### config.mk
export PLATFORM = ihp-sg13g2
export DESIGN_NAME = fp_addsub_mc
export DESIGN_NICKNAME = d
export VERILOG_FILES = /design/src/rtl/fp_addsub_mc.sv
export SDC_FILE = /design/constraint.sdc
export NUM_CORES = 1
export LEC_CHECK = 0
export BUFFER_PORTS_ARGS = -buffer_cell sg13g2_buf_2
export CAP_MARGIN = 40
export CELL_PAD_IN_SITES_DETAIL_PLACEMENT = 0
export CELL_PAD_IN_SITES_GLOBAL_PLACEMENT = 1
export CORE_UTILIZATION = 40
export CTS_BUF_LIST = sg13g2_buf_16
export DETAILED_ROUTE_END_ITERATION = 10
export PLACE_DENSITY = 0.72
export RECOVER_POWER = 50
export SYNTH_ARGS = -nofsm -noshare
export SYNTH_HDL_FRONTEND = slang
export SYNTH_SLANG_ARGS = --single-unit
### constraint.sdc
create_clock -name clk -period 4.05 [get_ports clk]
set_clock_uncertainty 0.2 [all_clocks]
set_input_delay 0.81 -clock clk [delete_from_list [all_inputs] [get_ports clk]]
set_output_delay 0.81 -clock clk [all_outputs]
set_load 0.005 [all_outputs]
### src/rtl/fp_addsub_mc.sv
`default_nettype none
// ============================================================================
//  Module   : fp_addsub_mc
//  Purpose  : Multicycle IEEE-754-style floating-point adder/subtractor,
//             generic in exponent/fraction width, round-to-nearest-even,
//             denormals flushed to zero, start/done handshake, fixed latency.
//  Revision : 1.0  initial release
// ============================================================================
module fp_addsub_mc #(
    parameter int EXP_W = 8,
    parameter int MAN_W = 23,
    parameter int BIAS  = 2**(EXP_W-1)-1
) (
    input  logic                   clk,
    input  logic                   reset,
    input  logic                   start,
    input  logic                   op,
    input  logic [EXP_W+MAN_W:0]   a,
    input  logic [EXP_W+MAN_W:0]   b,
    output logic [EXP_W+MAN_W:0]   result,
    output logic                   done,
    output logic                   busy,
    output logic                   flag_invalid,
    output logic                   flag_overflow,
    output logic                   flag_underflow,
    output logic                   flag_inexact
);

    localparam int c_W    = 1 + EXP_W + MAN_W;
    localparam int c_F    = MAN_W + 4;          // hidden, fraction, guard, round, sticky
    localparam int c_LZW  = $clog2(c_F);
    localparam int c_XW   = EXP_W + 2;          // exponent with headroom for carry / compares
    localparam int c_EMAX = 2**EXP_W - 1;
    localparam logic [EXP_W-1:0] c_EONES = {EXP_W{1'b1}};
    localparam logic [c_W-1:0]   c_QNAN  = {1'b0, {EXP_W{1'b1}}, 1'b1, {(MAN_W-1){1'b0}}};

    // The bias never enters the arithmetic (only exponent differences do),
    // but a nonsensical value is still rejected at elaboration.
    generate
        if (BIAS < 1 || BIAS >= 2**EXP_W - 1) begin : g_bias_check
            $error("fp_addsub_mc: BIAS out of range for EXP_W");
        end
    endgenerate

    typedef enum logic [2:0] {
        S_IDLE  = 3'd0,
        S_ALIGN = 3'd1,
        S_ADD   = 3'd2,
        S_NORM  = 3'd3,
        S_ROUND = 3'd4
    } state_t;

    state_t            r_state;
    logic [c_W-1:0]    r_a;
    logic [c_W-1:0]    r_b;
    logic              r_force;     // result already decided (special, exact zero, underflow)
    logic [c_W-1:0]    r_fres;
    logic [3:0]        r_fflags;    // {invalid, overflow, underflow, inexact}
    logic              r_sx;
    logic              r_sub;
    logic [c_XW-1:0]   r_ex;
    logic [c_F-1:0]    r_mx;
    logic [c_F-1:0]    r_my;
    logic [c_F:0]      r_sum;
    logic [c_F-1:0]    r_m;
    logic [c_XW-1:0]   r_e;

    // ALIGN stage signals
    logic              w_sa, w_sb, w_sx;
    logic [EXP_W-1:0]  w_ea, w_eb, w_ex, w_ey, w_d;
    logic [MAN_W-1:0]  w_fa, w_fb, w_fam, w_fbm, w_fx, w_fy;
    logic              w_za, w_zb, w_zy, w_ia, w_ib, w_na, w_nb, w_swap;
    logic [c_F-1:0]    w_sigx, w_sigy, w_ysh, w_my;
    logic              w_lost;
    logic              w_spec;
    logic [c_W-1:0]    w_sres;
    logic [3:0]        w_sflags;

    // Unpack, resolve specials, order by magnitude and align the smaller operand
    always_comb begin
        w_sa   = r_a[c_W-1];
        w_sb   = r_b[c_W-1];
        w_ea   = r_a[c_W-2:MAN_W];
        w_eb   = r_b[c_W-2:MAN_W];
        w_fa   = r_a[MAN_W-1:0];
        w_fb   = r_b[MAN_W-1:0];
        w_za   = (w_ea == '0);
        w_zb   = (w_eb == '0);
        w_ia   = (w_ea == c_EONES) && (w_fa == '0);
        w_ib   = (w_eb == c_EONES) && (w_fb == '0);
        w_na   = (w_ea == c_EONES) && (w_fa != '0);
        w_nb   = (w_eb == c_EONES) && (w_fb != '0);
        // Denormal fractions are discarded so they compare and add as zero
        w_fam  = w_za ? '0 : w_fa;
        w_fbm  = w_zb ? '0 : w_fb;
        w_swap = {w_eb, w_fbm} > {w_ea, w_fam};
        w_sx   = w_swap ? w_sb  : w_sa;
        w_ex   = w_swap ? w_eb  : w_ea;
        w_ey   = w_swap ? w_ea  : w_eb;
        w_fx   = w_swap ? w_fbm : w_fam;
        w_fy   = w_swap ? w_fam : w_fbm;
        w_zy   = w_swap ? w_za  : w_zb;
        w_d    = w_ex - w_ey;
        w_sigx = {1'b1, w_fx, 3'b000};
        w_sigy = {~w_zy, w_fy, 3'b000};
        w_ysh  = w_sigy >> w_d;
        w_lost = |(w_sigy & ~({c_F{1'b1}} << w_d));
        if (32'(w_d) >= c_F - 1) begin
            w_my = {{(c_F-1){1'b0}}, |w_sigy};
        end else begin
            w_my = {w_ysh[c_F-1:1], w_ysh[0] | w_lost};
        end

        w_spec   = 1'b1;
        w_sres   = '0;
        w_sflags = 4'b0000;
        if (w_na || w_nb || (w_ia && w_ib && (w_sa != w_sb))) begin
            w_sres   = c_QNAN;
            w_sflags = 4'b1000;
        end else if (w_ia) begin
            w_sres = r_a;
        end else if (w_ib) begin
            w_sres = r_b;
        end else if (w_za && w_zb) begin
            w_sres = {w_sa & w_sb, {(c_W-1){1'b0}}};
        end else begin
            w_spec = 1'b0;
        end
    end

    // NORM stage signals
    logic [c_LZW-1:0]  w_lzc;
    logic [c_F-1:0]    w_nm;
    logic [c_XW-1:0]   w_ne;
    logic              w_uflow;

    // Leading-zero priority encoder and normalisation shift
    always_comb begin
        w_lzc = '0;
        for (int i = 0; i < c_F; i++) begin
            if (r_sum[i]) begin
                w_lzc = c_LZW'(c_F - 1 - i);
            end
        end
        w_uflow = 1'b0;
        if (r_sum[c_F]) begin
            w_nm = {r_sum[c_F:2], r_sum[1] | r_sum[0]};
            w_ne = r_ex + c_XW'(1);
        end else begin
            w_nm    = r_sum[c_F-1:0] << w_lzc;
            w_ne    = r_ex - c_XW'(w_lzc);
            w_uflow = (r_ex <= c_XW'(w_lzc));
        end
    end

    // ROUND stage signals
    logic              w_up;
    logic [MAN_W+1:0]  w_mant;
    logic [c_XW-1:0]   w_re;
    logic [MAN_W-1:0]  w_rfrac;
    logic              w_ovf;
    logic              w_inex;

    // Round-to-nearest-even on guard/round/sticky, then overflow detection
    always_comb begin
        w_inex  = r_m[2] | r_m[1] | r_m[0];
        w_up    = r_m[2] & (r_m[1] | r_m[0] | r_m[3]);
        w_mant  = {1'b0, r_m[c_F-1:3]} + (MAN_W+2)'(w_up);
        w_re    = r_e + c_XW'(w_mant[MAN_W+1]);
        w_rfrac = w_mant[MAN_W+1] ? w_mant[MAN_W:1] : w_mant[MAN_W-1:0];
        w_ovf   = (w_re >= c_XW'(c_EMAX));
    end

    // Control FSM with datapath registers; result and flags change only on done
    always_ff @(posedge clk) begin
        if (reset) begin
            r_state        <= S_IDLE;
            result         <= '0;
            done           <= 1'b0;
            busy           <= 1'b0;
            flag_invalid   <= 1'b0;
            flag_overflow  <= 1'b0;
            flag_underflow <= 1'b0;
            flag_inexact   <= 1'b0;
        end else begin
            done <= 1'b0;
            case (r_state)
                S_IDLE: begin
                    if (start) begin
                        r_a     <= a;
                        r_b     <= {b[c_W-1] ^ op, b[c_W-2:0]};
                        busy    <= 1'b1;
                        r_state <= S_ALIGN;
                    end
                end
                S_ALIGN: begin
                    r_force  <= w_spec;
                    r_fres   <= w_sres;
                    r_fflags <= w_sflags;
                    r_sx     <= w_sx;
                    r_sub    <= w_sa ^ w_sb;
                    r_ex     <= c_XW'(w_ex);
                    r_mx     <= w_sigx;
                    r_my     <= w_my;
                    r_state  <= S_ADD;
                end
                S_ADD: begin
                    // X is the larger magnitude, so the difference never goes negative
                    if (r_sub) begin
                        r_sum <= {1'b0, r_mx} - {1'b0, r_my};
                    end else begin
                        r_sum <= {1'b0, r_mx} + {1'b0, r_my};
                    end
                    r_state <= S_NORM;
                end
                S_NORM: begin
                    if (!r_force) begin
                        if (r_sum == '0) begin
                            r_force  <= 1'b1;
                            r_fres   <= '0;
                            r_fflags <= 4'b0000;
                        end else if (w_uflow) begin
                            r_force  <= 1'b1;
                            r_fres   <= {r_sx, {(c_W-1){1'b0}}};
                            r_fflags <= 4'b0011;
                        end
                    end
                    r_m     <= w_nm;
                    r_e     <= w_ne;
                    r_state <= S_ROUND;
                end
                S_ROUND: begin
                    if (r_force) begin
                        result <= r_fres;
                        {flag_invalid, flag_overflow, flag_underflow, flag_inexact} <= r_fflags;
                    end else if (w_ovf) begin
                        result <= {r_sx, c_EONES, {MAN_W{1'b0}}};
                        {flag_invalid, flag_overflow, flag_underflow, flag_inexact} <= 4'b0101;
                    end else begin
                        result <= {r_sx, w_re[EXP_W-1:0], w_rfrac};
                        {flag_invalid, flag_overflow, flag_underflow, flag_inexact} <= {3'b000, w_inex};
                    end
                    done    <= 1'b1;
                    busy    <= 1'b0;
                    r_state <= S_IDLE;
                end
                default: begin
                    r_state <= S_IDLE;
                end
            endcase
        end
    end

endmodule
`default_nettype wire

### ihp-sg13g2_excerpts/config.mk
# Some lines of ihp-sg13g2/config.mk
# The design's config.mk overrides what is set with ?=.
export DONT_USE_CELLS += \
sg13g2_lgcp_1 \
sg13g2_sighold \
sg13g2_slgcp_1 \
sg13g2_dfrbp_2
export CORE_MARGIN ?= 17.5
export PLACE_DENSITY ?= 0.65
export MIN_ROUTING_LAYER    ?= Metal2
export MAX_ROUTING_LAYER    ?= Metal5
### ihp-sg13g2_excerpts/tech.lef
# Some lines of ihp-sg13g2/lef/sg13g2_tech.lef
LAYER Metal1
  TYPE ROUTING ;
  DIRECTION HORIZONTAL ;
  PITCH 0.42 ;
  WIDTH 0.16 ;
END Metal1
LAYER Metal2
  TYPE ROUTING ;
  DIRECTION VERTICAL ;
  PITCH 0.48 ;
  WIDTH 0.20 ;
END Metal2
LAYER Metal3
  TYPE ROUTING ;
  DIRECTION HORIZONTAL ;
  PITCH 0.42 ;
  WIDTH 0.20 ;
END Metal3
LAYER Metal4
  TYPE ROUTING ;
  DIRECTION VERTICAL ;
  PITCH 0.48 ;
  WIDTH 0.20 ;
END Metal4
LAYER Metal5
  TYPE ROUTING ;
  DIRECTION HORIZONTAL ;
  PITCH 0.42 ;
  WIDTH 0.20 ;
END Metal5
# Some lines of ihp-sg13g2/lef/sg13g2_stdcell.lef
SITE CoreSite
  CLASS CORE ;
  SIZE 0.48 BY 3.78 ;
END CoreSite
### ihp-sg13g2_excerpts/setRC.tcl
# Some lines of ihp-sg13g2/setRC.tcl
# kohm/um and pF/um, for estimates until the routed wires are extracted.
set_layer_rc -layer Metal2 -resistance 2.53519E-03 -capacitance 1.69121E-04
set_layer_rc -layer Metal3 -resistance 1.54329E-03 -capacitance 1.82832E-04
set_layer_rc -layer Metal4 -resistance 6.31424E-04 -capacitance 1.66454E-04
set_layer_rc -layer Metal5 -resistance 6.84051E-04 -capacitance 8.57431E-05
set_wire_rc -signal -resistance 2.07259E-03 -capacitance 1.73072E-04
set_wire_rc -clock -resistance 2.48603E-03 -capacitance 1.44812E-04
### ihp-sg13g2_excerpts/cells.lib
/* An excerpt, not the whole library; the values are those that the flow read. Cells: for some kinds
   of gate, the type with the most total area after synthesis (run 1). Some cells of the worst setup
   path after layout (run 1) are included. Some of that path's arcs have their delay table, with
   only the index points near the path's slews and loads. Of an arc's conditions, only those that
   set its delay on the path are kept. Other cells, attributes and tables are omitted. */
/* ihp-sg13g2/lib/sg13g2_stdcell_typ_1p20V_25C.lib */
library (sg13g2_stdcell_typ_1p20V_25C) {
  delay_model : table_lookup;
  capacitive_load_unit (1,pf);
  leakage_power_unit : "1pW";
  time_unit : "1ns";
  voltage_unit : "1V";
  nom_temperature : 25;
  nom_voltage : 1.2;
  operating_conditions (sg13g2_stdcell_typ_1p20V_25C) {
    process : 1;
    temperature : 25;
    voltage : 1.2;
  }
  lu_table_template (TIMING_DELAY_7x7ds1) {
    variable_1 : input_net_transition;
    variable_2 : total_output_net_capacitance;
  }
  cell (sg13g2_a22oi_1) {
    area : 10.8486;
    pin (Y) {
      direction : "output";
      function : "!((A1*A2)+(B1*B2))";
      timing () {
        related_pin : "B2";
        timing_sense : negative_unate;
        timing_type : combinational;
        when : "(A1 * !A2)";
        cell_fall (TIMING_DELAY_7x7ds1) {
          index_1 ("0.0966, 0.174");
          index_2 ("0.001, 0.0234");
          values ( \
            "0.0598503, 0.170419", \
            "0.0741788, 0.206527" \
          );
        }
      }
    }
    pin (A1) {
      direction : "input";
      capacitance : 0.00310361;
    }
    pin (A2) {
      direction : "input";
      capacitance : 0.00309569;
    }
    pin (B1) {
      direction : "input";
      capacitance : 0.00303787;
    }
    pin (B2) {
      direction : "input";
      capacitance : 0.00301539;
    }
  }
  cell (sg13g2_buf_1) {
    area : 7.2576;
    pin (X) {
      direction : "output";
      function : "A";
      timing () {
        related_pin : "A";
        timing_sense : positive_unate;
        timing_type : combinational;
        cell_rise (TIMING_DELAY_7x7ds1) {
          index_1 ("0.0966, 0.174, 0.3294");
          index_2 ("0.001, 0.0234, 0.039, 0.0648");
          values ( \
            "0.0829743, 0.149228, 0.192875, 0.26469", \
            "0.103788, 0.170779, 0.214343, 0.286279", \
            "0.132908, 0.202704, 0.246186, 0.317797" \
          );
        }
      }
    }
    pin (A) {
      direction : "input";
      capacitance : 0.00226339;
    }
  }
  cell (sg13g2_dfrbpq_1) {
    area : 48.9888;
    cell_leakage_power : 510.516;
    pin (Q) {
      direction : "output";
      function : "IQ";
      timing () {
        related_pin : "CLK";
        timing_sense : non_unate;
        timing_type : rising_edge;
        cell_fall (TIMING_DELAY_7x7ds1) {
          index_1 ("0.0186, 0.0966");
          index_2 ("0.0234, 0.039, 0.0648, 0.108");
          values ( \
            "0.209118, 0.243731, 0.300859, 0.396453", \
            "0.246853, 0.281603, 0.338701, 0.434144" \
          );
        }
      }
    }
    pin (CLK) {
      direction : "input";
      capacitance : 0.00276968;
    }
    pin (D) {
      direction : "input";
      capacitance : 0.00141962;
    }
    pin (RESET_B) {
      direction : "input";
      capacitance : 0.00508666;
    }
    ff (IQ,IQN) {
      clear : "RESET_B'";
      clocked_on : "CLK";
      next_state : "D";
    }
  }
  cell (sg13g2_mux2_1) {
    area : 18.144;
    cell_leakage_power : 246.339;
    pin (X) {
      direction : "output";
      function : "(!S*A0)+(S*A1)";
    }
    pin (A0) {
      direction : "input";
      capacitance : 0.00278055;
    }
    pin (A1) {
      direction : "input";
      capacitance : 0.00288461;
    }
    pin (S) {
      direction : "input";
      capacitance : 0.00505031;
    }
  }
  cell (sg13g2_nand2_1) {
    area : 7.2576;
    cell_leakage_power : 81.2456;
    pin (Y) {
      direction : "output";
      function : "!(A*B)";
    }
    pin (A) {
      direction : "input";
      capacitance : 0.00288593;
    }
    pin (B) {
      direction : "input";
      capacitance : 0.00297812;
    }
  }
  cell (sg13g2_nand4_1) {
    area : 10.8864;
    pin (Y) {
      direction : "output";
      function : "!(A*B*C*D)";
      timing () {
        related_pin : "A";
        timing_sense : negative_unate;
        timing_type : combinational;
        cell_fall (TIMING_DELAY_7x7ds1) {
          index_1 ("0.0186, 0.0966, 0.174, 0.3294");
          index_2 ("0.001, 0.0234");
          values ( \
            "0.0571422, 0.23621", \
            "0.0832838, 0.269501", \
            "0.101703, 0.302745", \
            "0.128065, 0.362824" \
          );
        }
      }
    }
    pin (A) {
      direction : "input";
      capacitance : 0.00287103;
    }
    pin (B) {
      direction : "input";
      capacitance : 0.00301034;
    }
    pin (C) {
      direction : "input";
      capacitance : 0.00302907;
    }
    pin (D) {
      direction : "input";
      capacitance : 0.00299934;
    }
  }
  cell (sg13g2_nor4_1) {
    area : 10.8864;
    pin (Y) {
      direction : "output";
      function : "!(A+B+C+D)";
      timing () {
        related_pin : "B";
        timing_sense : negative_unate;
        timing_type : combinational;
        cell_rise (TIMING_DELAY_7x7ds1) {
          index_1 ("0.0186, 0.0966, 0.174, 0.3294");
          index_2 ("0.001, 0.0234");
          values ( \
            "0.110973, 0.377816", \
            "0.136035, 0.404107", \
            "0.152795, 0.425111", \
            "0.176436, 0.465207" \
          );
        }
      }
    }
    pin (A) {
      direction : "input";
      capacitance : 0.00298675;
    }
    pin (B) {
      direction : "input";
      capacitance : 0.003003;
    }
    pin (C) {
      direction : "input";
      capacitance : 0.00297233;
    }
    pin (D) {
      direction : "input";
      capacitance : 0.00283259;
    }
  }
  cell (sg13g2_o21ai_1) {
    area : 9.072;
    cell_leakage_power : 126.64;
    pin (Y) {
      direction : "output";
      function : "!((A1+A2)*B1)";
    }
    pin (A1) {
      direction : "input";
      capacitance : 0.00337155;
    }
    pin (A2) {
      direction : "input";
      capacitance : 0.0033406;
    }
    pin (B1) {
      direction : "input";
      capacitance : 0.00320963;
    }
  }
}
# The excerpt's cells in the synthesized netlist (run 1)
# synth_cells_by_type
lib_cell,count,area_um2
dfrbpq_1,235,11512.4
mux2_1,160,2903.0
o21ai_1,307,2785.1
nand2_1,263,1908.7
buf_1,246,1785.4
a22oi_1,60,650.9
nand4_1,30,326.6
nor4_1,28,304.8
types not in the excerpt (28),1138,12163.7
all cells,2467,34340.7

# Cell delays on the worst setup path of the routed design (run 1)
# Loads are pin plus wire capacitance. Wire resistance can move a delay away from a plain table lookup.
# layout_launch
kind,register to register
launch_clock_arrival_ns,0.2614
# layout_path_arcs
lib_cell,pins,edges,wire_delay_in_ns,input_transition_ns,fanout,load_cap_pF,arc_delay_ns,out_arrival_ns
dfrbpq_1,CLK to Q,rise to fall,0.0000,0.0235,8,0.0398,0.2476,0.5090
nor4_1,B to Y,fall to rise,0.0004,0.1269,2,0.0124,0.2794,0.7888
buf_1,A to X,rise to rise,0.0002,0.2588,8,0.0412,0.2371,1.0261
a21oi_1,A1 to Y,rise to fall,0.0010,0.1737,3,0.0160,0.1714,1.1985
a22oi_1,B1 to Y,fall to rise,0.0001,0.1315,1,0.0104,0.1576,1.3562
nand4_1,A to Y,rise to fall,0.0002,0.1339,1,0.0089,0.1602,1.5166
nor4_2,A to Y,fall to rise,0.0001,0.1413,2,0.0124,0.2151,1.7318
buf_1,A to X,rise to rise,0.0002,0.1674,7,0.0297,0.1862,1.9182
nor2b_2,B_N to Y,rise to rise,0.0003,0.1273,2,0.0124,0.1603,2.0787
a21oi_2,A2 to Y,rise to fall,0.0000,0.0743,6,0.0319,0.1307,2.2094
buf_1,A to X,fall to fall,0.0003,0.1180,8,0.0429,0.1912,2.4010
buf_1,A to X,fall to fall,0.0006,0.1379,2,0.0089,0.1164,2.5180
mux2_1,S to X,fall to rise,0.0000,0.0395,6,0.0418,0.2442,2.7622
mux4_1,A0 to X,rise to rise,0.0016,0.1778,3,0.0174,0.2582,3.0219
nor2_1,B to Y,rise to fall,0.0004,0.0944,1,0.0041,0.0530,3.0754
a221oi_1,A2 to Y,fall to rise,0.0000,0.0687,2,0.0099,0.2179,3.2933
nand3b_1,A_N to Y,rise to rise,0.0001,0.1861,1,0.0038,0.1202,3.4136
nand4_1,A to Y,rise to fall,0.0000,0.0864,1,0.0054,0.1166,3.5303
nor4_1,B to Y,fall to rise,0.0001,0.1023,1,0.0062,0.1997,3.7300
a22oi_1,B2 to Y,rise to fall,0.0001,0.1711,1,0.0022,0.0808,3.8109
# layout_capture
t_arrival_ns,3.8109
required_ns,3.9868
setup_slack_ns,0.1758

==> flow_metrics.tcl, run 1 <==
set metrics [dict create \
    status "finished clean" \
    synth-seq-cells 235 \
    yosysSeqAreaShare 0.335 \
    syn_area_per_cell_sq_um 13.9 \
    detail_route.wirelength_um 79700 \
    path_cells "nor4_1 -> buf_1 -> a21oi_1 -> a22oi_1 -> nand4_1 -> nor4_2 -> buf_1 -> nor2b_2 -> a21oi_2 -> buf_1 -> buf_1 -> mux2_1 -> mux4_1 -> nor2_1 -> a221oi_1 -> nand3b_1 -> nand4_1 -> nor4_1 -> a22oi_1" \
    holdPathStages 2 \
    drc 0 \
    layout_setup_ws_ns 0.176 \
    drv_fanout 0 \
    clockBufferDepth 3 \
    ir_worst_vdd_uv 8210 \
    fp-row-count 77 \
    cts_hold_buffers 0 \
    die_x_um 328 \
    vias 17851 \
    placed_area_sq_mm 0.0356 \
    dp_hpwl_um 65400 \
    coreArea_sq_mm 0.0851 \
    nFillCells 5307 \
    synthTopCellsByArea "dfrbpq_1 (34%), mux2_1 (8.5%), o21ai_1 (8.1%)" \
    period_minus_slack_ns 3.87 \
    port_buffers 105 \
    worstReg2RegStart "r_a[24]$_DFFE_PP_" \
    top_layer "Metal5" \
    start_util 0.404 \
    drv_cap 0 \
    crit_arrival_ns 3.81 \
    wl_metal4_um 5550 \
    final_hold_viol_count 0 \
    synth_cell_types 36 \
    powerDensity_mw_per_mm2 374 \
    nWellTaps 0 \
    fmax_ghz 0.258 \
    mostFrequentLayoutCells "o21ai_1 (307), nand2_1 (262), buf_1 (237)" \
    finalSetupViolations 0 \
    relSlewSlack 0.805 \
    synthCells 2467 \
    final_common_cell "o21ai_1" \
    synth_top_cell_by_area "dfrbpq_1" \
    grt-ovfl-total 0 \
    first_global_vias 17419 \
    post-route-period-util 0.957 \
    cp_slowest_cell "nor4_1" \
    start_kind "flip-flop" \
    drtPass1Iterations 5 \
    clock-sinks 235 \
    path_clk_slew_ns 0.02 \
    final_area_sq_mm 0.0376 \
    drv_slew 0 \
    critPathKind "flip-flop to flip-flop" \
    clk_latency_ns 0.27 \
    worst_pin_slew_ns 0.490 \
    synth_top_area_share 0.335 \
    critPathMaxStageDelay_ns 0.28 \
    cellLeakagePower_nw 3130 \
    vias_per_cell 6.55 \
    antenna_left 0 \
    cp_max_fo 8 \
    htreeDepth 3 \
    r2r-end "r_my[0]$_DFFE_PP_" \
    crit_path_end_kind "flip-flop" \
    yosys_warnings 1 \
    required_ns 3.99 \
    synth_area_sq_mm 0.0343 \
    antennaDiodeCount 0 \
    grt_pass1_wl_um 121000 \
    cts_tree "built" \
    die_area_sq_mm 0.108 \
    hold_class "flip-flop to flip-flop" \
    fin_nets 2794 \
    metal2_length_um 41100 \
    die_h_um 328 \
    ys.flop_type "dfrbpq_1" \
    cts_buffers 39 \
    areaGrowthSynthToFinish_pct 9.40 \
    antenna_found_initial 0 \
    drive_above_1_share 0.0495 \
    clock-root-buffer "buf_16" \
    routedWlPerCell_um 29.2 \
    worstHoldStart "result[6]$_SDFFE_PP0P_" \
    preCtsSetupSlack_ns 0.212 \
    drt-initial-drc-count 1117 \
    r2r_cells 19 \
    num_io_pins 106 \
    reg2reg_slack_ns 0.18 \
    grt_max_degree 9 \
    holdPathEnd "result[6]$_SDFFE_PP0P_" \
    cpMostUsedCell "buf_1" \
    dr_wl_metal3_um 33000 \
    globalplace.congestion 0.586 \
    gr-usage-all-layers 0.0953 \
]
-- cell families (layout without fill, tap and decap cells) --
logic type / after synthesis / count (layout) / share of synthesized area
muxes: 196 / 196 / 0.124
buffers and inverters: 431 / 457 / 0.0991
and+or+nand+nor: 870 / 870 / 0.217
AOI/OAI and AO/OA: 634 / 634 / 0.181
xor gates and xnor gates: 100 / 100 / 0.0423
other: 1 / 235 / 0.000211
DFF: 235 / 235 / 0.335
-- how the worst max path moves through the flow --
stage | from | slack (ns) | to | depth (start not counted)
2_1_floorplan | r_a[25]$_DFFE_PP_ | 0.88 | r_my[26]$_SDFFCE_PP0P_ | 25
3_3_place_gp | r_a[25]$_DFFE_PP_ | 0.28 | r_my[0]$_DFFE_PP_ | 19
3_5_place_dp | r_a[24]$_DFFE_PP_ | 0.21 | r_my[0]$_DFFE_PP_ | 19
4_1_cts | r_a[25]$_DFFE_PP_ | 0.20 | r_my[0]$_DFFE_PP_ | 19
5_1_grt | r_a[24]$_DFFE_PP_ | -0.004 | r_my[0]$_DFFE_PP_ | 21
6_report | r_a[24]$_DFFE_PP_ | 0.18 | r_my[0]$_DFFE_PP_ | 19
-- repair_timing --
action                                  4_1_cts  5_1_grt
hold endpoints to repair                      0        0
endpoints found under the setup margin        0       48
setup buffers                                 0        8
gates resized for setup                       0        7
-- final cells by class --
class / count / area (sq um) / share of cell area
clock buffer: 42 / 1910 / 0.0507
inverter: 99 / 539 / 0.0143
multi-input combinational: 1800 / 19400 / 0.518
sequential: 235 / 11500 / 0.306
tie: 235 / 1710 / 0.0454
timing repair buffer: 316 / 2460 / 0.0655
-- registers in the layout (all words and copies together) (netlist names) --
name            flops
done                1
busy                1
r_my               27
flag_invalid        1
result             32
r_fflags            1
flag_underflow      1
r_e                10
r_mx               23
r_force             1
r_b                32
flag_overflow       1
r_fres              3
r_a                32
r_sx                1
flag_inexact        1
r_sum              28
r_sub               1
r_state             3
r_m                27
r_ex                8
-- synth_stat cells, drive strengths merged, types with 34 or more instances --
cell type,n
a21oi,183
a22oi,60
o21ai,307
nor2,168
a221oi,34
nand2b,56
mux2,160
and2,48
nand3,79
mux4,36
buf,332
dfrbpq,235
xnor2,67
nor2b,44
inv,99
nand2,265
a21o,50
nor3,76
-- worst max-delay path, delay by kind of cell, from the launching register on --
| kind | cells | cell delay [ns] |
|---|---|---|
| compound gates | 5 | 0.76 |
| simple gates | 8 | 1.31 |
| mux | 2 | 0.50 |
| flops | 1 | 0.25 |
| buf+inv | 4 | 0.74 |
-- power breakdown --
part | internal (mW) | switching [mW]
clock network | 1.51 | 0.750
registers | 4.03 | 0.664
logic | 3.00 | 4.08
-- per-layer routing --
metal,global-route usage,vias to the layer above
Metal4,0.00758,6
Metal1,-,8955
Metal3,0.142,732
Metal2,0.242,8158
Metal5,0,-
-- through the flow --
step,power (mW),setup TNS (ns),hold slack (ns),util,instances
4_1_cts,14.0,0,0.0820,0.441,2719
3_3_place_gp,11.6,0,0.0740,0.419,2677
3_5_place_dp,11.7,0,0.0747,0.419,2677
5_1_grt,14.9,-0.00367,0.0958,0.442,2727
6_report,14.0,0,0.0774,0.442,2727
2_1_floorplan,10.1,0,0.0624,-,2701
No activity file was read; power rests on OpenSTA's default activity.
==> run 2: changes to the inputs <==
CORE_ASPECT_RATIO = 0.7   (was unset)
CTS_CLUSTER_SIZE = 5   (was unset)
GPL_TIMING_DRIVEN = 0   (was unset)
==> run 2 against run 1 <==
  * Core utilization rose by 4.6 points
  * Sequential power fell by 9.8%
  * Sequential cell count did not move
  * Cell count rose by 12%
  * Clock power rose by 30%
  * Via count rose by 7.0%
  * Hold slack barely moved
  * Final area rose by 9.9%
  * Critical path type unchanged
  * Critical endpoint unchanged
==> flow_metrics.tcl, run 2 (synthesis results as in run 1) <==
set metrics [dict create \
    fmax_ghz 0.253 \
    p_int_mw 9.78 \
    p_comb_frac 0.555 \
    first_global_vias 19574 \
    multi_input_area_sq_mm 0.0195 \
    port_buffers 104 \
    critPathMaxStageDelay_ns 0.21 \
    start_util 0.406 \
    vias_per_cell 6.26 \
    grt_max_degree 9 \
    worst_pin_slew_ns 0.419 \
    placed_area_sq_mm 0.0380 \
    drv_slew 0 \
    cp_num_buf_inv 13 \
    required_ns 4.00 \
    reg_top3 "r_a: 32 flops, r_b: 32 flops, result: 32 flops" \
    grt-ovfl-total 0 \
    drc 0 \
    grt_pass1_wl_um 141000 \
    power_switching_share 0.392 \
    status "finished clean" \
    vias 19103 \
    pwr-share-clk 0.182 \
    drt-initial-drc-count 1226 \
    path_clk_slew_ns 0.03 \
    nWellTaps 0 \
    cp_slowest_cell "nor4_2" \
    reg2reg_slack_ns 0.09 \
    rsz0062_at_grt "yes" \
    path_delay_family "simple AND/OR/NAND/NOR gates" \
    antennaDiodeCount 0 \
    powerDensity_mw_per_mm2 390 \
    drive_above_1_share 0.0920 \
    clock-sinks 235 \
    cts_tree "built" \
    final_hold_viol_count 0 \
    fp-row-count 64 \
    die_x_um 385 \
    mostFrequentLayoutCells "buf_1 (431), o21ai_1 (307), nand2_1 (262)" \
    drv_cap 0 \
    num_io_pins 106 \
    finalSetupViolations 0 \
    drtPass1Iterations 5 \
    antenna_found_initial 0 \
    htreeDepth 3 \
    routedWlPerCell_um 31.2 \
    crit_arrival_ns 3.91 \
    timing.hold.ws_ns 0.0770 \
    crit_path_end_kind "flip-flop" \
    p_sw_mw 6.31 \
    regArea_sq_mm 0.0115 \
    start_kind "flip-flop" \
    drv_fanout 0 \
    hold_class "flip-flop to flip-flop" \
    coreArea_sq_mm 0.0847 \
    clockBufferDepth 3 \
    ir_worst_vdd_uv 12600 \
    cp_max_fo 8 \
    pwr-share-seq 0.263 \
    clock-root-buffer "buf_16" \
    cpMostUsedCell "buf_8" \
    dp_hpwl_um 78500 \
    detail_route.wirelength_um 95400 \
    final_common_cell "buf_1" \
    globalplace.congestion 0.584 \
    critPathKind "flip-flop to flip-flop" \
    fin_nets 3123 \
    cts_buffers 56 \
    post-route-period-util 0.978 \
    clk_latency_ns 0.28 \
    antenna_left 0 \
    gr-usage-all-layers 0.113 \
    cellLeakagePower_nw 2920 \
    areaGrowthSynthToFinish_pct 20.3 \
    nFillCells 5146 \
    die_h_um 280 \
    die_area_sq_mm 0.108 \
    final_area_sq_mm 0.0413 \
    period_minus_slack_ns 3.96 \
    relSlewSlack 0.833 \
    fin_total_pwr_mw 16.1 \
]
[run 2: cell types whose count changed in the layout (fill, tap and decap cells not counted), moves of 6 or more]
| cell | previous run | this run |
|---|---|---|
| buf_8 | 1 | 18 |
| a21oi_1 | 182 | 176 |
| buf_2 | 76 | 130 |
| a21oi_2 | 1 | 7 |
| buf_16 | 42 | 57 |
| buf_1 | 237 | 431 |
| buf_4 | 2 | 49 |
[run 2: cell type report]
class / instances / share of cell area
Sequential cell: 235 / 0.279
Buffer: 332 / 0.0704
Inverter: 99 / 0.0130
Tie cell: 235 / 0.0413
Timing Repair Buffer: 296 / 0.0614
Multi-Input combinational cell: 1800 / 0.473
Clock buffer: 57 / 0.0626
[run 2: repair_timing]
item / in CTS / in global routing
setup buffers: 13 / 43
gates resized for setup: 44 / 47
endpoints found under the setup margin: 42 / 45
hold buffers: 0 / 0
pin swaps: 12 / 28
[run 2: worst paths after layout]
path,to,startpoint,depth (start not counted)
setup / recovery,r_my[0]$_DFFE_PP_,r_a[28]$_DFFE_PP_,29
hold / removal,result[14]$_SDFFE_PP0P_,result[14]$_SDFFE_PP0P_,2
setup reg to reg,r_my[0]$_DFFE_PP_,r_a[28]$_DFFE_PP_,29
hold reg to reg,result[14]$_SDFFE_PP0P_,result[14]$_SDFFE_PP0P_,2
[run 2: routing by layer]
| layer | routed length [um] | GRT usage |
|---|---|---|
| Metal4 | 3620 | 0.00451 |
| Metal5 | 1370 | 0.00527 |
| Metal3 | 50400 | 0.219 |
| Metal2 | 40100 | 0.222 |
[run 2: through the flow]
step,cells,TNS (ns),setup slack [ns],utilization
3_5_place_dp,2941,-15.63,-0.726,0.449
4_1_cts,3011,-0.0753,-0.0444,0.482
6_report,3054,0,0.0911,0.488
5_1_grt,3054,-0.270,-0.0726,0.488
3_3_place_gp,2805,0,0.0476,0.437
2_1_floorplan,2701,0,0.877,-
[run 2: worst register-to-register path, delay by kind of cell, from the launching register on]
kind / cells / stage delay (ns)
simple gates: 10 / 1.46
compound gates: 5 / 0.56
mux: 1 / 0.13
flops: 1 / 0.17
buf+inv: 13 / 1.32
[run 2: power groups by stage]
stage | clock [mW] | sequential, mW | combinational (mW)
floorplan | 0 | 4.17 | 5.91
global placement | 0 | 4.24 | 7.85
detailed placement | 0 | 4.25 | 8.25
CTS | 2.94 | 4.23 | 8.44
global route | 3.03 | 4.28 | 9.62
finish | 2.93 | 4.23 | 8.94
==> run 3: changes to the inputs <==
PLACE_DENSITY = unset   (was 0.72)
PLACE_DENSITY_LB_ADDON = 0.1   (was unset)
RECOVER_POWER = 100   (was 50)
==> run 3 against run 2 <==
  * Hold slack improved by 0.00076 ns
  * Non-clock buffer count up 18
  * Count of clock-buffer cells in the layout did not move
  * First-iteration DRC count decreased by 12%
==> flow_metrics.tcl, run 3 (synthesis results as in run 1) <==
set metrics [dict create \
    die_area_sq_mm 0.108 \
    drc 0 \
    vias 19107 \
    cts_tree "built" \
    reg_top3 "r_a: 32 flops, r_b: 32 flops, result: 32 flops" \
    layout_setup_ws_ns 0.163 \
    clockBufferDepth 3 \
    p_sw_mw 6.44 \
    grt_max_degree 9 \
    cts_hold_buffers 0 \
    final_common_cell "buf_1" \
    fp-row-count 64 \
    vias_per_cell 6.22 \
    hold_class "flip-flop to flip-flop" \
    grt-ovfl-total 0 \
    cellLeakagePower_nw 2910 \
    holdPathStages 2 \
    path_clk_slew_ns 0.03 \
    antenna_found_initial 0 \
    power_switching_share 0.397 \
    drv_fanout 0 \
    placed_area_sq_mm 0.0380 \
    powerDensity_mw_per_mm2 391 \
    final_area_sq_mm 0.0415 \
    crit_path_end_kind "flip-flop" \
    antenna_left 0 \
    pwr-share-seq 0.261 \
    clock-sinks 235 \
    p_int_mw 9.77 \
    ir_worst_vdd_uv 14300 \
    mostFrequentLayoutCells "buf_1 (449), o21ai_1 (307), nand2_1 (262)" \
    drt-initial-drc-count 1075 \
    pwr-share-clk 0.182 \
    htreeDepth 3 \
    antennaDiodeCount 0 \
    fmax_ghz 0.257 \
    worstHoldStart "result[5]$_SDFFE_PP0P_" \
    utilization 0.490 \
    r2r_cells 27 \
    timing.hold.ws_ns 0.0778 \
    fin_setup_tns_ns 0 \
    detail_route.wirelength_um 97300 \
    drv_cap 0 \
    dp_hpwl_um 80200 \
    nFillCells 5121 \
    start_util 0.406 \
    start_kind "flip-flop" \
    preCtsSetupSlack_ns -0.761 \
    worstReg2RegStart "r_b[29]$_DFFE_PP_" \
    die_h_um 280 \
    finalSetupViolations 0 \
    routedWlPerCell_um 31.7 \
    port_buffers 104 \
    coreArea_sq_mm 0.0847 \
    status "finished clean" \
    reg2reg_slack_ns 0.16 \
    crit_arrival_ns 3.83 \
    die_x_um 385 \
    nWellTaps 0 \
    drtPass1Iterations 5 \
    relSlewSlack 0.823 \
    cp_max_fo 8 \
    final_hold_viol_count 0 \
    fin_nets 3141 \
    cts_buffers 56 \
    period_minus_slack_ns 3.89 \
    required_ns 3.99 \
    holdPathEnd "result[5]$_SDFFE_PP0P_" \
    r2r-end "r_my[24]$_SDFFCE_PP0P_" \
    first_global_vias 19534 \
    multi_input_area_sq_mm 0.0195 \
    drive_above_1_share 0.0934 \
    globalplace.congestion 0.559 \
    clk_latency_ns 0.29 \
    post-route-period-util 0.960 \
    regArea_sq_mm 0.0115 \
    p_comb_frac 0.557 \
    areaGrowthSynthToFinish_pct 20.7 \
    gr-usage-all-layers 0.115 \
    drv_slew 0 \
    critPathKind "flip-flop to flip-flop" \
    grt_pass1_wl_um 141000 \
    worst_pin_slew_ns 0.443 \
    clock-root-buffer "buf_16" \
    num_io_pins 106 \
]
==> run 3: cell count changes in the layout (fill, tap and decap cells not counted), sizes merged <==
cell  previous run  this run
buf            685       703
==> run 3: how the worst max path moves through the flow <==
stage | from | end | slack, ns
floorplan | r_a[25]$_DFFE_PP_ | r_my[26]$_SDFFCE_PP0P_ | 0.88
global route | r_b[23]$_DFFE_PP_ | r_my[1]$_SDFFCE_PP0P_ | -0.07
finish | r_b[29]$_DFFE_PP_ | r_my[24]$_SDFFCE_PP0P_ | 0.16
global placement | r_a[26]$_DFFE_PP_ | r_my[0]$_DFFE_PP_ | 0.02
detailed placement | r_a[28]$_DFFE_PP_ | r_my[0]$_DFFE_PP_ | -0.76
CTS | r_a[28]$_DFFE_PP_ | r_my[26]$_SDFFCE_PP0P_ | 0.008
==> run 3: cell type report <==
cell class	count	share of cell area
buffer	326	0.0688
tie	235	0.0411
inverter	99	0.0130
timing repair buffer	320	0.0659
clock buffer	57	0.0624
sequential	235	0.278
multi-input combinational	1800	0.471
==> run 3: what timing repair did <==
item,in CTS,in global routing
pin swaps,19,41
setup buffers,21,60
endpoints found under the setup margin,49,50
hold endpoints to repair,0,0
resized for setup,48,49
==> run 3: through the flow <==
step | cells | power (mW)
2_1_floorplan | 2701 | 10.1
3_3_place_gp | 2805 | 12.2
3_5_place_dp | 2941 | 12.6
4_1_cts | 3019 | 15.7
5_1_grt | 3072 | 17.0
6_report | 3072 | 16.2
==> run 3: layer usage <==
layer | wire length (um) | vias to the layer above | part of all wire | track usage
Metal5 | 1390 | - | 0.014 | 0.00521
Metal4 | 3190 | 57 | 0.033 | 0.00241
Metal3 | 52200 | 649 | 0.54 | 0.227
Metal2 | 40600 | 8730 | 0.42 | 0.220
Metal1 | - | 9671 | - | -
==> run 3: power groups by stage <==
stage	Clock (mW)	Combinational (mW)	Sequential (mW)
2_1_floorplan	0	5.91	4.17
3_3_place_gp	0	7.93	4.24
3_5_place_dp	0	8.32	4.26
4_1_cts	2.95	8.55	4.23
5_1_grt	3.05	9.71	4.28
6_report	2.94	9.04	4.23
==> run 3: worst max-delay path: stages (launching register included) <==
cell	delay, ns
dfrbpq_1	0.17
buf_4	0.08
buf_8	0.09
or4_1	0.19
buf_4	0.10
buf_8	0.08
buf_4	0.10
o21ai_1	0.11
buf_2	0.12
xor2_1	0.09
or3_1	0.18
or3_1	0.16
o21ai_1	0.09
buf_2	0.11
buf_1	0.07
a21oi_1	0.10
a221oi_1	0.19
buf_2	0.14
nand2_2	0.08
xor2_1	0.09
buf_2	0.11
buf_2	0.16
buf_1	0.12
buf_1	0.17
buf_1	0.13
buf_1	0.19
nand4_1	0.18
o21ai_1	0.12
